===== config.mk =====
export PLATFORM = ihp-sg13g2
export DESIGN_NAME = aap_fetch_unit
export DESIGN_NICKNAME = d
export VERILOG_FILES = /design/src/rtl/aap_fetch_unit.sv
export SDC_FILE = /design/constraint.sdc
export NUM_CORES = 1
export LEC_CHECK = 0
export ABC_AREA = 1
export ABC_CLOCK_PERIOD_IN_PS = 2870
export BUFFER_PORTS_ARGS = -buffer_cell sg13g2_buf_2
export CAP_MARGIN = 10
export CORE_MARGIN = 35
export CORE_UTILIZATION = 57
export DETAILED_ROUTE_END_ITERATION = 12
export GPL_TIMING_DRIVEN = 0
export PLACE_DENSITY = 0.82
export SLEW_MARGIN = 25
export SYNTH_ARGS = -nofsm -noshare
export SYNTH_HDL_FRONTEND = slang
export SYNTH_SLANG_ARGS = --single-unit
export TNS_END_PERCENT = 50

===== constraint.sdc =====
create_clock -name clock -period 2.87 [get_ports clock]
set_clock_uncertainty 0.2 [all_clocks]
set_input_delay 0.574 -clock clock [delete_from_list [all_inputs] [get_ports clock]]
set_output_delay 0.574 -clock clock [all_outputs]
set_load 0.02 [all_outputs]

===== src/rtl/aap_fetch_unit.sv =====
// rtl/aap_fetch_unit.sv - AAP instruction fetch stage with prefetch FIFO and 16/32-bit assembly
//
// Issues sequential word reads to instruction memory, buffers returned
// halfwords in a DEPTH-entry FIFO and presents whole 16- or 32-bit
// instructions to the decoder. A redirect flushes the FIFO and restarts
// fetch at the branch target.
//
// Ports:
//   clock, reset            rising-edge clock, asynchronous active-low reset
//   imem_req, imem_addr     word read request and word address
//   imem_ack, imem_rdata    read response, exactly one cycle after the request
//   redirect, redirect_pc   taken-branch pulse and target word address
//   dec_valid, dec_ready    instruction handshake towards the decoder
//   dec_instr, dec_is32     assembled instruction and its length
//   dec_pc                  word address of the presented instruction
//   stall_count             decoder-starved cycle counter (FETCH_PERF_EN only)
//
// Optional feature macro: FETCH_PERF_EN adds the stall_count output.

module aap_fetch_unit #(
  parameter int          DEPTH    = 4,
  parameter logic [15:0] RESET_PC = 16'h0000
) (
  input  logic        clock,
  input  logic        reset,
  output logic        imem_req,
  output logic [15:0] imem_addr,
  input  logic        imem_ack,
  input  logic [15:0] imem_rdata,
  input  logic        redirect,
  input  logic [15:0] redirect_pc,
  output logic        dec_valid,
  input  logic        dec_ready,
  output logic [31:0] dec_instr,
  output logic        dec_is32,
  output logic [15:0] dec_pc
`ifdef FETCH_PERF_EN
  ,
  output logic [15:0] stall_count
`endif
);

  localparam int AW = $clog2(DEPTH);
  localparam int CW = AW + 1;

  typedef enum logic {IDLE = 1'b0, RUN = 1'b1} state_t;

  state_t        state, state_nxt;
  logic [15:0]   fpc;
  logic [CW-1:0] count;
  logic          inflight;
  logic          drop;
  logic [AW-1:0] rd_ptr, wr_ptr;
  logic [15:0]   fifo [DEPTH];
  logic [15:0]   head0, head1;
  logic [CW:0]   occupancy;
  logic          enq;
  logic          pop;
  logic [1:0]    pop_n;

  assign imem_addr = fpc;
  assign head0     = fifo[rd_ptr];
  assign head1     = fifo[rd_ptr + AW'(1)];
  // A request still in flight already owns a FIFO slot.
  assign occupancy = {1'b0, count} + {{CW{1'b0}}, inflight};

  always_comb begin
    state_nxt = state;
    imem_req  = 1'b0;
    dec_is32  = 1'b0;
    dec_valid = 1'b0;
    dec_instr = 32'h0;
    pop       = 1'b0;
    pop_n     = 2'd0;
    enq       = 1'b0;

    case (state)
      IDLE:    state_nxt = RUN;
      RUN:     imem_req  = !redirect && (occupancy < (CW+1)'(DEPTH));
      default: state_nxt = IDLE;
    endcase

    dec_is32  = (count != '0) && head0[15];
    // A 32-bit head with only its first halfword buffered is not yet valid.
    dec_valid = dec_is32 ? (count >= CW'(2)) : (count != '0);
    if (dec_valid) begin
      dec_instr = dec_is32 ? {head1, head0} : {16'h0, head0};
    end

    pop   = dec_valid && dec_ready && !redirect;
    pop_n = pop ? (dec_is32 ? 2'd2 : 2'd1) : 2'd0;
    // Responses to requests issued before a redirect land in the redirect
    // cycle or the one after it; both are dropped.
    enq   = imem_ack && !redirect && !drop;
  end

  always_ff @(posedge clock or negedge reset) begin
    if (!reset) begin
      state    <= IDLE;
      fpc      <= RESET_PC;
      count    <= '0;
      inflight <= 1'b0;
      drop     <= 1'b0;
      rd_ptr   <= '0;
      wr_ptr   <= '0;
      dec_pc   <= RESET_PC;
    end else begin
      state    <= state_nxt;
      inflight <= imem_req;
      drop     <= redirect;
      if (redirect) begin
        count  <= '0;
        rd_ptr <= '0;
        wr_ptr <= '0;
        fpc    <= redirect_pc;
        dec_pc <= redirect_pc;
      end else begin
        if (imem_req) fpc <= fpc + 16'd1;
        if (enq) wr_ptr <= wr_ptr + AW'(1);
        rd_ptr <= rd_ptr + AW'(pop_n);
        dec_pc <= dec_pc + {14'h0, pop_n};
        count  <= count + CW'(enq) - CW'(pop_n);
      end
    end
  end

  // Payload storage needs no reset: occupancy is tracked by count alone.
  always_ff @(posedge clock) begin
    if (enq) fifo[wr_ptr] <= imem_rdata;
  end

`ifdef FETCH_PERF_EN
  always_ff @(posedge clock or negedge reset) begin
    if (!reset) begin
      stall_count <= 16'h0;
    end else if (redirect) begin
      stall_count <= 16'h0;
    end else if (state == RUN && dec_ready && !dec_valid && stall_count != 16'hFFFF) begin
      stall_count <= stall_count + 16'd1;
    end
  end
`endif

endmodule

* Word-level counts from Yosys, hierarchy flattened
Memory sizes are Yosys's and may differ from the RTL's.
Cells that the tools add are included.
** Storage, ports and cells
- Input port bits :: 37
- Memories :: 1
- Word-level logic and storage cells :: 45
- Output and inout bits :: 67
- Register bits after elaboration :: 42
- Memory bits (writable) :: 64
** Cells by class
- Reduce and logical (&&, ||, !) cells :: 11
- Add/sub/neg operators :: 8
- Magnitude comparators :: 2
- Muxes and demuxes :: 15
** Memories
- fifo :: words 4, width 16, read ports 2, clocked after memory_dff 0, write ports 1, RTL line 54 : logic [15:0] fifo [DEPTH];
** Operators by type and width (number)
- 32-bit 2-to-1 mux :: 2
- 16-bit 2-to-1 mux :: 3
- 16-bit by 1-bit adder with 16-bit output, second input constant :: 1
- 16-bit by 2-bit adder with 16-bit output :: 1
- 2-bit 2-to-1 mux :: 5
- 1-bit logical AND :: 6
- 2-bit by 1-bit adder with 2-bit output, second input constant :: 2
- 3-bit by 1-bit adder with 4-bit output :: 1
- 4-bit by 3-bit < comparator with 1-bit output, second input constant :: 1
- 1-bit 2-to-1 mux :: 4
- 2-bit nonzero test :: 2
- 3-bit by 1-bit adder with 3-bit output :: 1
- 3-bit by 2-bit greater-or-equal comparator with 1-bit output, second input constant :: 1
- 3-bit 2-to-1 mux :: 1
- 3-bit nonzero test :: 1
- 3-bit by 2-bit subtractor with 3-bit output :: 1
- 2-bit adder :: 1
- 1-bit logical NOT :: 2

* Depth between registers and ports, before layout
Gate-level depths: netlist of the first run.
- Depth after elaboration :: 8
- Depth in mapped cells :: 27
- Depth with buffers taken out :: 27

* Worst setup path after synthesis of the first run
OpenSTA, ideal clock, no wires.
- Path kind :: in2reg
- Start point :: input port redirect
- End point :: register dec_pc[15]
- Arrival time :: 2081 ps
- Required time :: 2550 ps
- Setup time :: 120 ps
- Setup slack :: 468 ps
- Stages on the path :: 15
- Cell sequence :: buf_1 > nor2b_1 > inv_1 > a221oi_1 > nand3_1 > nand2_2 > nand4_1 > nor3_2 > nand4_1 > nor3_2 > nand2_2 > nor2_2 > nand3_1 > nand3_1 > nand2_1
** Between the ends
- Longest elaborated chain between the ends :: 5
** RTL lines
- start, declared :: RTL line 30 : input logic redirect,
- 1-bit logical NOT :: RTL line 90 : pop = dec_valid && dec_ready && !redirect;
- 1-bit logical AND :: RTL line 90
- 2-bit 2-to-1 mux :: RTL line 91 : pop_n = pop ? (dec_is32 ? 2'd2 : 2'd1) : 2'd0;
- 16-bit by 2-bit adder with 16-bit output :: RTL line 121 : dec_pc <= dec_pc + {14'h0, pop_n};
- 16-bit 2-to-1 mux (*) :: RTL line 111 : if (redirect) begin
- end signal, assigned :: RTL line 116 : dec_pc <= redirect_pc;
- end signal, assigned :: RTL line 121
- end, declared :: RTL line 36 : output logic [15:0] dec_pc
Every way passes the cells marked *; elsewhere a longest branch is shown, timed or not.
A chain may end at the register's enable or synchronous reset.

* Final worst setup path of the first run
- Start point :: register rd_ptr[0]
- End point :: output port dec_instr[13]
** Between the ends
- Longest elaborated chain between the ends :: 4
- Elaborated cells between the ends (all ways) :: 5
- Classes of those cells :: 3 x mux; 1 x reduce/logical; 1 x memory
** RTL lines
- start, declared :: RTL line 53 : logic [AW-1:0] rd_ptr, wr_ptr;
- start signal, assigned :: RTL line 120 : rd_ptr <= rd_ptr + AW'(pop_n);
- memory read 4 x 16 bit (*)
- 1-bit logical AND :: RTL line 83 : dec_is32 = (count != '0) && head0[15];
- 1-bit 2-to-1 mux :: RTL line 85 : dec_valid = dec_is32 ? (count >= CW'(2)) : (count != '0);
- 32-bit 2-to-1 mux (*) :: RTL line 86 : if (dec_valid) begin
- end, declared :: RTL line 34 : output logic [31:0] dec_instr,
Marked as above.

==> qor.yml, run 1 <==
clocking:
  cts_tree: "done"
  cts_inserted_buffers: 17
  clockBufferDepth: 2
  postCtsHoldBufs: 0
  cts_max_level: 4
  cts_sinks: 106
  cts_root_buffer: "buf_4"
  clkLatencyLatePin_ns: 0.34
  clk_pin_slew_ns: 0.04
sta:
  min_period_over_period_pct: 97.2
  setup_viol: 0
  tightest_slew_ns: 0.365
  finalHoldViolations: 0
  drv_fanout: 1
  holdWs_ns: 0.106
  max_freq_ghz: 0.358
  slew_headroom_pct: 85.4
  period_minus_slack_ns: 2.79
  fin_setup_tns_ns: 0
  rsz0062_at_grt: "yes"
  slew_viol_final: 0
power:
  swShare_pct: 25.3
  p_sw_uw: 1020
  ir_drop_mv: 12.3
  combinationalPowerShare_pct: 20.7
  p_leak_uw: 0.364
  pwr-share-seq_pct: 59.5
  p_int_uw: 3000
  power_frac_clock_pct: 19.8
  powerDensity_mw_per_mm2: 323
floorplan:
  die_area_mm2: 0.0417
  die_width_um: 204
  die_h_um: 204
  io_pins: 104
  tap_cells: 0
  start_util_pct: 59.6
  core_mm2: 0.0172
  row_count: 34
route:
  wl_um: 27200
  ant_nets: 0
  num_vias: 5832
  firstDrtPassIters: 5
  drtIter0Drc: 408
  routedWlPerCell_um: 28.6
  metal3_length_um: 12100
  dr_wl_metal4_um: 1730
  drc_errors: 0
  via_per_inst: 6.14
  dr.max_layer_used: "Metal5"
  metal2_length_um: 13300
synthesis:
  synth_seq_area_share_pct: 50.6
  syn_avg_cell_area_um2: 14.4
  synth_cell_type_count: 25
  synth_area_mm2: 0.0103
  netlist_instances: 710
  yosys_warnings: 1
  synth-seq-cells: 106
finish:
  layout_commonest_cell: "nand2_1"
  antenna_cells: 0
  nets: 983
  drive_above_1_share_pct: 15.2
  layout_common_cells: "nand2_1, o21ai_1, buf_2"
  area_growth_pct: 21.5
setup_path:
  critPathBufInv: 8
  slowest_delay_ns: 0.19
  start_kind: "flop"
  setup.worst_path.class: "flop to primary output"
  end_kind: "primary output"
  cp.arrival_ns: 2.02
  cpMaxStageDelayCell: "buf_1"
  path_max_fanout: 8
  path_cells: "buf_8, inv_4, buf_8, buf_1, nand3_1, and2_1, inv_1, a21oi_2, buf_1, buf_2, a221oi_1, buf_2"
  critPathTopFamily: "buffers and inverters"
  required_ns: 2.10
run_status:
  violations: "max-fanout violations"
  run_status: "complete, but fails checks"
placement:
  hpwlAfterDp_um: 22000
  portBuffers: 103
  place_congestion: 0.518
grt:
  grt_pass1_wl_um: 40400
  overflow: 0
  grtUsageTotal_pct: 8.43
  grt_max_degree: 17
  grt_pass1_vias: 5621
  antenna_found_initial: 0
run:
  drv_cap: 0
worst_hold_path:
  hold_class: "flop to flop"
state kept, by name, indices dropped and copies added (netlist names):
| register | flops |
|---|---|
| count | 3 |
| dec_pc | 16 |
| drop | 1 |
| fifo | 64 |
| imem_addr | 16 |
| inflight | 1 |
| rd_ptr | 2 |
| state | 1 |
| wr_ptr | 2 |
path summary, 6_finish.rpt:
check / from / endpoint / slack [ns] / depth (start not counted)
max: rd_ptr[0]$_DFF_PN0_ / dec_instr[13] / 0.08 / 12
min: fifo[0][6]$_DFFE_PP_ / fifo[0][6]$_DFFE_PP_ / 0.11 / 2
max reg2reg: rd_ptr[0]$_DFF_PN0_ / dec_pc[15]$_DFF_PN0_ / 0.08 / 21
min reg2reg: fifo[0][6]$_DFFE_PP_ / fifo[0][6]$_DFFE_PP_ / 0.11 / 2
max in group asynchronous: reset / rd_ptr[1]$_DFF_PN0_ / 1.74 / 3
min in group asynchronous: reset / imem_addr[9]$_DFFE_PN0P_ / 0.36 / 2
cells by family after synthesis:
group / count (synthesis) / share of synthesized area (%)
flip-flops: 106 / 50.6
AO/OA/AOI/OAI: 209 / 19.9
AND/OR/NAND/NOR: 255 / 19.6
XOR/XNOR: 12 / 1.70
other: 1 / 0.0708
buffers and inverters: 127 / 8.14
metal layers:
layer   GRT usage, %  vias to the layer above
Metal5             0                        -
Metal3          13.6                      293
Metal2          20.7                     2692
Metal1             -                     2845
Metal4         0.207                        2
worst reg2reg max path, delay by kind of cell, from the launching register on:
family,cells,stage delay (ns)
DFF,1,0.19
and+or+nand+nor,15,1.73
buffers and inverters,6,0.56
power groups by stage:
| stage | combinational, µW | sequential [µW] | clock (µW) |
|---|---|---|---|
| 2_1_floorplan | 460 | 2410 | 0 |
| 3_3_place_gp | 762 | 2400 | 0 |
| 3_5_place_dp | 819 | 2410 | 0 |
| 4_1_cts | 826 | 2390 | 796 |
| 5_1_grt | 917 | 2410 | 847 |
| 6_report | 834 | 2390 | 795 |
repair_timing:
action / 4_1_cts / 5_1_grt
setup buffers: 0 / 4
endpoints found under the hold margin: 0 / 0
setup endpoints to repair: 2 / 16
cloned: 0 / 0
pin swaps: 0 / 2
resized for setup: 1 / 4
Yosys cell counts:
cell type	instances	area, µm²
buf_1	42	305
nor3_1	8	72.6
a21o_1	2	25.4
nand4_1	4	43.5
inv_1	78	425
a21oi_1	53	481
nor2_1	42	305
nand2b_1	9	81.6
buf_4	2	29.0
a22oi_1	28	304
dfrbpq_1	106	5190
a221oi_1	16	232
and2_1	4	36.3
xnor2_1	12	174
nand3_1	23	209
buf_8	2	47.2
inv_2	1	7.26
o21ai_1	110	998
nand2_1	146	1060
nor3_2	2	32.7
nor2_2	3	32.7
inv_4	2	21.8
nand2_2	5	54.4
nor2b_1	9	81.6
tiehi	1	7.26
through the flow:
stage	util, %	instance area [µm²]	setup slack, ns	std cells	total power, µW
final	72.4	12500	0.0791	950	4020
after floorplan	-	10700	0.468	774	2870
after global routing	72.4	12500	-0.0662	950	4170
after detailed placement	69.7	12000	-0.0838	923	3230
after CTS	72.2	12400	0.0563	946	4010
after global placement	67.7	11700	0.0149	877	3160
final cells by class:
| cell class | instances | area, µm² |
|---|---|---|
| plain buffers | 46 | 381 |
| clock buffers | 17 | 392 |
| clock inverters | 6 | 32.7 |
| fillers | 826 | 4750 |
| inverters | 81 | 454 |
| multi-input cells | 476 | 4230 |
| flip-flops and latches | 106 | 5190 |
| tie cells | 65 | 472 |
| repair buffers | 153 | 1310 |
Power figures use the tool's default switching activity.
==> run 2, diff against run 1 <==
--- a/config.mk
+++ b/config.mk
@@ -9,11 +9,11 @@
 export ABC_CLOCK_PERIOD_IN_PS = 2870
 export BUFFER_PORTS_ARGS = -buffer_cell sg13g2_buf_2
 export CAP_MARGIN = 10
-export CORE_MARGIN = 35
+export CORE_MARGIN = 22
 export CORE_UTILIZATION = 57
 export DETAILED_ROUTE_END_ITERATION = 12
 export GPL_TIMING_DRIVEN = 0
-export PLACE_DENSITY = 0.82
+export PLACE_DENSITY = 0.8
 export SLEW_MARGIN = 25
 export SYNTH_ARGS = -nofsm -noshare
 export SYNTH_HDL_FRONTEND = slang
==> run 2 against run 1 <==
The run still ends with max-fanout violations unresolved. Core utilization down 2.1 points. Combinational power down 2.8%. Hold slack better by 0.0022 ns. Largest power group unchanged. Highest routed layer unchanged.
==> qor.yml, run 2 (synthesized netlist as in run 1, its figures left out) <==
route:
  routedWlPerCell_um: 26.7  # -6.7%
  wl_um: 25400  # -6.7%
  drc_errors: 0  # unchanged
  num_vias: 5812  # -0.34%
  ant_nets: 0  # unchanged
  drtIter0Drc: 341  # -16%
  firstDrtPassIters: 5  # unchanged
  via_per_inst: 6.12  # -0.34%
sta:
  max_freq_ghz: 0.364  # +1.6%
  setup_viol: 0  # unchanged
  drv_fanout: 1  # unchanged
  finalHoldViolations: 0  # unchanged
  slew_headroom_pct: 86.4  # +0.96 points
  tightest_slew_ns: 0.341  # -0.0240 ns
  slew_viol_final: 0  # unchanged
  period_minus_slack_ns: 2.75  # -0.0436 ns
  min_period_over_period_pct: 95.7  # -1.5 points
  rsz0062_at_grt: "yes"
placement:
  place_congestion: 0.514  # -0.85%
  placed_cells: 922  # -0.11%
  dpl_cell_area_mm2: 0.0120  # about the same
  portBuffers: 103  # unchanged
  hpwlAfterDp_um: 20600  # -6.3%
grt:
  metal3_usage_pct: 16.7  # +3.2 points
  antenna_found_initial: 0  # unchanged
  use_metal4_pct: 0.261  # +0.055 points
  busiest_layer: "Metal2"
  grt_pass1_wl_um: 38100  # -5.8%
  use_metal2_pct: 27.2  # +6.5 points
  grtUsageTotal_pct: 10.7  # +2.3 points
  grt_max_degree: 17  # unchanged
  grt_pass1_vias: 5497  # -2.2%
  overflow: 0  # unchanged
setup_path:
  cp.arrival_ns: 2.78  # +0.76 ns
  cpMaxStageDelayCell: "nand4_1"
  start_kind: "flop"
  slowest_delay_ns: 0.20  # about the same
  setup.worst_path.class: "flop to flop"
  critPathTopFamily: "simple AND/OR/NAND/NOR gates"
  end_kind: "flop"
  r2r_start: "rd_ptr[0]$_DFF_PN0_"
  critPathLaunch: "rd_ptr[0]$_DFF_PN0_"
  critPathBufInv: 7  # -1
  path_cells: "buf_8, inv_4, buf_8, buf_2, nand3_1, and2_1, nand2_1, buf_4, buf_2, nor2_2, nand2_2, nand2_2, nand4_1, nor3_2, nand4_1, buf_2, nor3_2, nand4_1, nand2_1, nand3_1, nand2_1"
  path_max_fanout: 8  # unchanged
  required_ns: 2.90  # +0.80 ns
clocking:
  clockBufferDepth: 2  # unchanged
  clkLatencyLatePin_ns: 0.34  # about the same
  cts_tree: "done"
  cts_sinks: 106  # unchanged
  clk_pin_slew_ns: 0.04  # about the same
  cts_max_level: 4  # unchanged
  cts_root_buffer: "buf_4"
  cts_inserted_buffers: 17  # unchanged
finish:
  layout_commonest_cell: "nand2_1"
  fin_area_mm2: 0.0125  # unchanged
  layout_common_cells: "nand2_1, o21ai_1, dfrbpq_1, buf_2, buf_1"
  largest_register_ffs: 64  # unchanged
  drive_above_1_share_pct: 15.1  # -0.11 points
  top_register: "fifo"
  area_growth_pct: 21.5  # unchanged
  final_cells: 950  # unchanged
  antenna_cells: 0  # unchanged
  nets: 983  # unchanged
  final.fill_count: 867  # +5.0%
floorplan:
  die_h_um: 178  # -13%
  tap_cells: 0  # unchanged
  row_count: 35  # +2.9%
  core_mm2: 0.0177  # +2.9%
  die_area_mm2: 0.0317  # -24%
  start_util_pct: 57.9  # -1.7 points
  io_pins: 104  # unchanged
  die_width_um: 178  # -13%
run_status:
  violations: "max-fanout violations"
  run_status: "complete, but fails checks"
worst_hold_path:
  hold_class: "flop to flop"
  hold_start: "fifo[3][10]$_DFFE_PP_"
power:
  p_leak_uw: 0.395  # +8.7%
  ir_drop_mv: 6.03  # -51%
  powerDensity_mw_per_mm2: 321  # -0.50%
run:
  drv_cap: 0  # unchanged
==> run 2: routing by layer <==
layer / up-vias / wire, µm
Metal1: 2852 / -
Metal2: 2671 / 12600
Metal3: 283 / 11000
Metal4: 6 / 1730
Metal5: - / 43
==> run 2: what timing repair did <==
item | CTS | global route
endpoints found under the setup margin | 4 | 17
resized for setup | 2 | 3
pin swaps | 1 | 2
hold buffers | 0 | 0
setup buffers | 1 | 4
==> run 2: worst paths after layout <==
check / to / slack [ns] / cells past startpoint
max: dec_pc[15]$_DFF_PN0_ / 0.12 / 21
min: fifo[3][10]$_DFFE_PP_ / 0.11 / 2
max reg2reg: dec_pc[15]$_DFF_PN0_ / 0.12 / 21
min reg2reg: fifo[3][10]$_DFFE_PP_ / 0.11 / 2
max in group asynchronous: wr_ptr[0]$_DFFE_PN0P_ / 1.69 / 3
min in group asynchronous: imem_addr[13]$_DFFE_PN0P_ / 0.40 / 2
==> run 2: worst reg2reg max path, stage by stage, from the launching register on <==
cell	delay, ns
dfrbpq_1	0.19
buf_8	0.08
inv_4	0.03
buf_8	0.07
buf_2	0.12
nand3_1	0.09
and2_1	0.11
nand2_1	0.05
buf_4	0.09
buf_2	0.13
nor2_2	0.12
nand2_2	0.08
nand2_2	0.07
nand4_1	0.20
nor3_2	0.17
nand4_1	0.13
buf_2	0.12
nor3_2	0.18
nand4_1	0.19
nand2_1	0.06
nand3_1	0.09
nand2_1	0.04
==> run 2: area by class of cell <==
class	count	area, µm²	share of cell area, %
Multi-Input combinational cell	476	4240	34.0
Buffer	46	381	3.06
Sequential cell	106	5190	41.7
Tie cell	65	472	3.79
Timing Repair Buffer	153	1300	10.5
Clock inverter	6	32.7	0.262
Inverter	81	454	3.64
Clock buffer	17	392	3.14
==> run 2: per-stage QoR <==
step	util (%)	setup slack [ns]	setup TNS (ns)	power [µW]	hold slack, ns
after floorplan	-	0.468	0	2870	0.0760
after global placement	65.8	0.00888	0	3140	0.0890
after detailed placement	67.6	-0.108	-0.233	3210	0.0945
after CTS	70.1	0.00949	0	4000	0.106
after global routing	70.3	-0.0497	-0.0563	4150	0.0869
final	70.3	0.123	0	4000	0.109
==> run 2: power breakdown <==
group / switching, µW / internal, µW
sequential: 119 / 2270
clock: 372 / 428
combinational: 512 / 299
==> run 3, diff against run 2 <==
--- a/config.mk
+++ b/config.mk
@@ -11,9 +11,10 @@
 export CAP_MARGIN = 10
 export CORE_MARGIN = 22
 export CORE_UTILIZATION = 57
+export CTS_BUF_LIST = sg13g2_buf_16
 export DETAILED_ROUTE_END_ITERATION = 12
 export GPL_TIMING_DRIVEN = 0
-export PLACE_DENSITY = 0.8
+export PLACE_DENSITY = 0.84
 export SLEW_MARGIN = 25
 export SYNTH_ARGS = -nofsm -noshare
 export SYNTH_HDL_FRONTEND = slang
==> run 3 against run 2 <==
The flow still finishes with violations (max-fanout violations). Register-to-register slack better by 0.09 ns. Via count up 2.7%. Design area up 3.1%. Core utilization up 2.2 points. Total power up 13%. Non-clock buffer count up 1. Count of clock-buffer cells in the layout unchanged. Final cell count up 0.11%. Hold slack worse by 0.0050 ns. Setup slack better by 0.012 ns. Fmax up 0.45%. Critical endpoint unchanged.
==> qor.yml, run 3 (synthesized netlist as in run 1, its figures left out) <==
finish:
  drive_above_1_share_pct: 14.9  # -0.12 points
  multi_input_area_mm2: 0.00423  # -0.13%
  nets: 984  # +0.10%
  layout_commonest_cell: "nand2_1"
  antenna_cells: 0  # unchanged
  layout_common_cells: "nand2_1, o21ai_1, dfrbpq_1, buf_2, buf_1"
  final.fill_count: 832  # -4.0%
  top_register: "fifo"
  seq_area_mm2: 0.00519  # unchanged
  largest_register_ffs: 64  # unchanged
  area_growth_pct: 25.2
clocking:
  cts_sinks: 106  # unchanged
  cts_inserted_buffers: 17  # unchanged
  clkLatencyLatePin_ns: 0.22  # -0.12 ns
  clockBufferDepth: 2  # unchanged
  cts_max_level: 4  # unchanged
  clk_pin_slew_ns: 0.03  # about the same
  cts_tree: "done"
  cts_root_buffer: "buf_16"
power:
  ir_drop_mv: 15.5  # +160%
  p_leak_uw: 0.382  # -3.2%
  totalPowerFinal_uw: 4530  # +13%
  powerDensity_mw_per_mm2: 352  # +9.7%
setup_path:
  end_kind: "flop"
  critPathTopFamily: "simple AND/OR/NAND/NOR gates"
  start_kind: "input port"
  cpMaxStageDelayCell: "nand4_1"
  slowest_delay_ns: 0.20  # about the same
  required_ns: 2.77  # -0.13 ns
  critPathBufInv: 5  # -2
  path_max_fanout: 7  # -1
  cp.arrival_ns: 2.63  # -0.15 ns
  path_cells: "buf_2, buf_1, nor2b_1, inv_1, a221oi_1, buf_2, nand3_1, nand2_2, nand4_1, nor3_2, nand4_1, buf_2, nor3_2, nand2_2, nor2_2, nand3_1, nand3_1, nand2_1"
  setup.worst_path.class: "input port to flop"
placement:
  hpwlAfterDp_um: 20600  # about the same
  place_congestion: 0.527  # +2.6%
  portBuffers: 103  # unchanged
  dp_slack_ns: -0.101  # +0.00678 ns
grt:
  overflow: 0  # unchanged
  grt_pass1_wl_um: 40600  # +6.6%
  use_metal2_pct: 29.0  # +1.7 points
  grt_pass1_vias: 5883  # +7.0%
  use_metal4_pct: 1.06  # +0.80 points
  grt_max_degree: 17  # unchanged
  metal3_usage_pct: 17.0  # +0.24 points
  grtUsageTotal_pct: 11.4  # +0.62 points
  busiest_layer: "Metal2"
  antenna_found_initial: 0  # unchanged
route:
  via_per_inst: 6.28  # +2.6%
  wl_um: 26600  # +5.0%
  metal2_length_um: 13200  # +4.4%
  num_vias: 5969  # +2.7%
  firstDrtPassIters: 4  # -1
  routedWlPerCell_um: 28.0  # +4.9%
  drtIter0Drc: 437  # +28%
  metal3_length_um: 11000  # +0.63%
  ant_nets: 0  # unchanged
  drc_errors: 0  # unchanged
  dr_wl_metal4_um: 2290  # +33%
sta:
  finalHoldViolations: 0  # unchanged
  setup_viol: 0  # unchanged
  slew_viol_final: 0  # unchanged
  timing.final.ws_setup_ns: 0.135  # +0.0123 ns
  min_period_over_period_pct: 95.3  # -0.43 points
  period_minus_slack_ns: 2.74  # -0.0123 ns
  tightest_slew_ns: 0.411  # +0.0696 ns
  slew_headroom_pct: 83.6  # -2.8 points
  max_freq_ghz: 0.366  # +0.45%
  drv_fanout: 1  # unchanged
floorplan:
  tap_cells: 0  # unchanged
  die_area_mm2: 0.0317  # unchanged
  row_count: 35  # unchanged
  core_mm2: 0.0177  # unchanged
  die_width_um: 178  # unchanged
  io_pins: 104  # unchanged
  die_h_um: 178  # unchanged
  start_util_pct: 57.9  # unchanged
worst_hold_path:
  hold_class: "flop to flop"
run_status:
  violations: "max-fanout violations"
  run_status: "complete, but fails checks"
run:
  drv_cap: 0  # unchanged
[run 3: changes by cell type in the layout (fill, tap and decap cells not counted)]
cell	delta
buf_4	-1
buf_1	+1
a21oi_1	+1
buf_8	-16
a21oi_2	-1
buf_16	+17
[run 3: cell type report]
type	instances	area share, %
plain buffers	46	2.97
clock buffers	17	6.00
clock inverters	6	0.254
inverters	81	3.53
multi-input cells	476	32.9
flip-flops and latches	106	40.4
tie cells	65	3.67
repair buffers	154	10.2
[run 3: layer usage]
metal   part of all wire (%)  up-vias
Metal5                  0.45        -
Metal1                     -     2859
Metal3                    41      349
Metal2                    49     2743
Metal4                   8.6       18
[run 3: report_power, final]
group | total (µW) | switching (µW) | internal [µW]
clock network | 1300 | 435 | 861
registers | 2400 | 123 | 2280
logic | 827 | 528 | 299
total | 4530 | 1090 | 3440
[run 3: path summary, 6_finish.rpt]
path / from / end / slack, ns / cells past startpoint
max in group asynchronous: reset / wr_ptr[1]$_DFFE_PN0P_ / 1.56 / 3
hold reg to reg: fifo[2][8]$_DFFE_PP_ / fifo[2][8]$_DFFE_PP_ / 0.10 / 2
setup / recovery: redirect / dec_pc[15]$_DFF_PN0_ / 0.13 / 18
min in group asynchronous: reset / imem_addr[9]$_DFFE_PN0P_ / 0.51 / 2
setup reg to reg: rd_ptr[0]$_DFF_PN0_ / dec_pc[15]$_DFF_PN0_ / 0.21 / 19
hold / removal: fifo[2][8]$_DFFE_PP_ / fifo[2][8]$_DFFE_PP_ / 0.10 / 2
[run 3: stage by stage]
stage / TNS (ns) / hold WS [ns] / cell area (µm²) / cells / util, %
after floorplan: 0 / 0.0760 / 10700 / 774 / -
after global placement: 0 / 0.0904 / 11700 / 877 / 65.8
after detailed placement: -0.241 / 0.0922 / 12000 / 922 / 67.6
after CTS: 0 / 0.101 / 12800 / 945 / 72.2
after global routing: -0.0380 / 0.117 / 12800 / 951 / 72.5
final: 0 / 0.104 / 12800 / 951 / 72.5
[run 3: repair_timing]
item | 4_1_cts | 5_1_grt
endpoints found under the setup margin | 0 | 8
setup buffers | 0 | 6
gates resized for setup | 0 | 3
hold buffers | 0 | 0
[run 3: worst min-delay path: stages, from the launching register on]
cell and delay (ns):
dfrbpq_1 0.18, nand2_1 0.05, o21ai_1 0.04
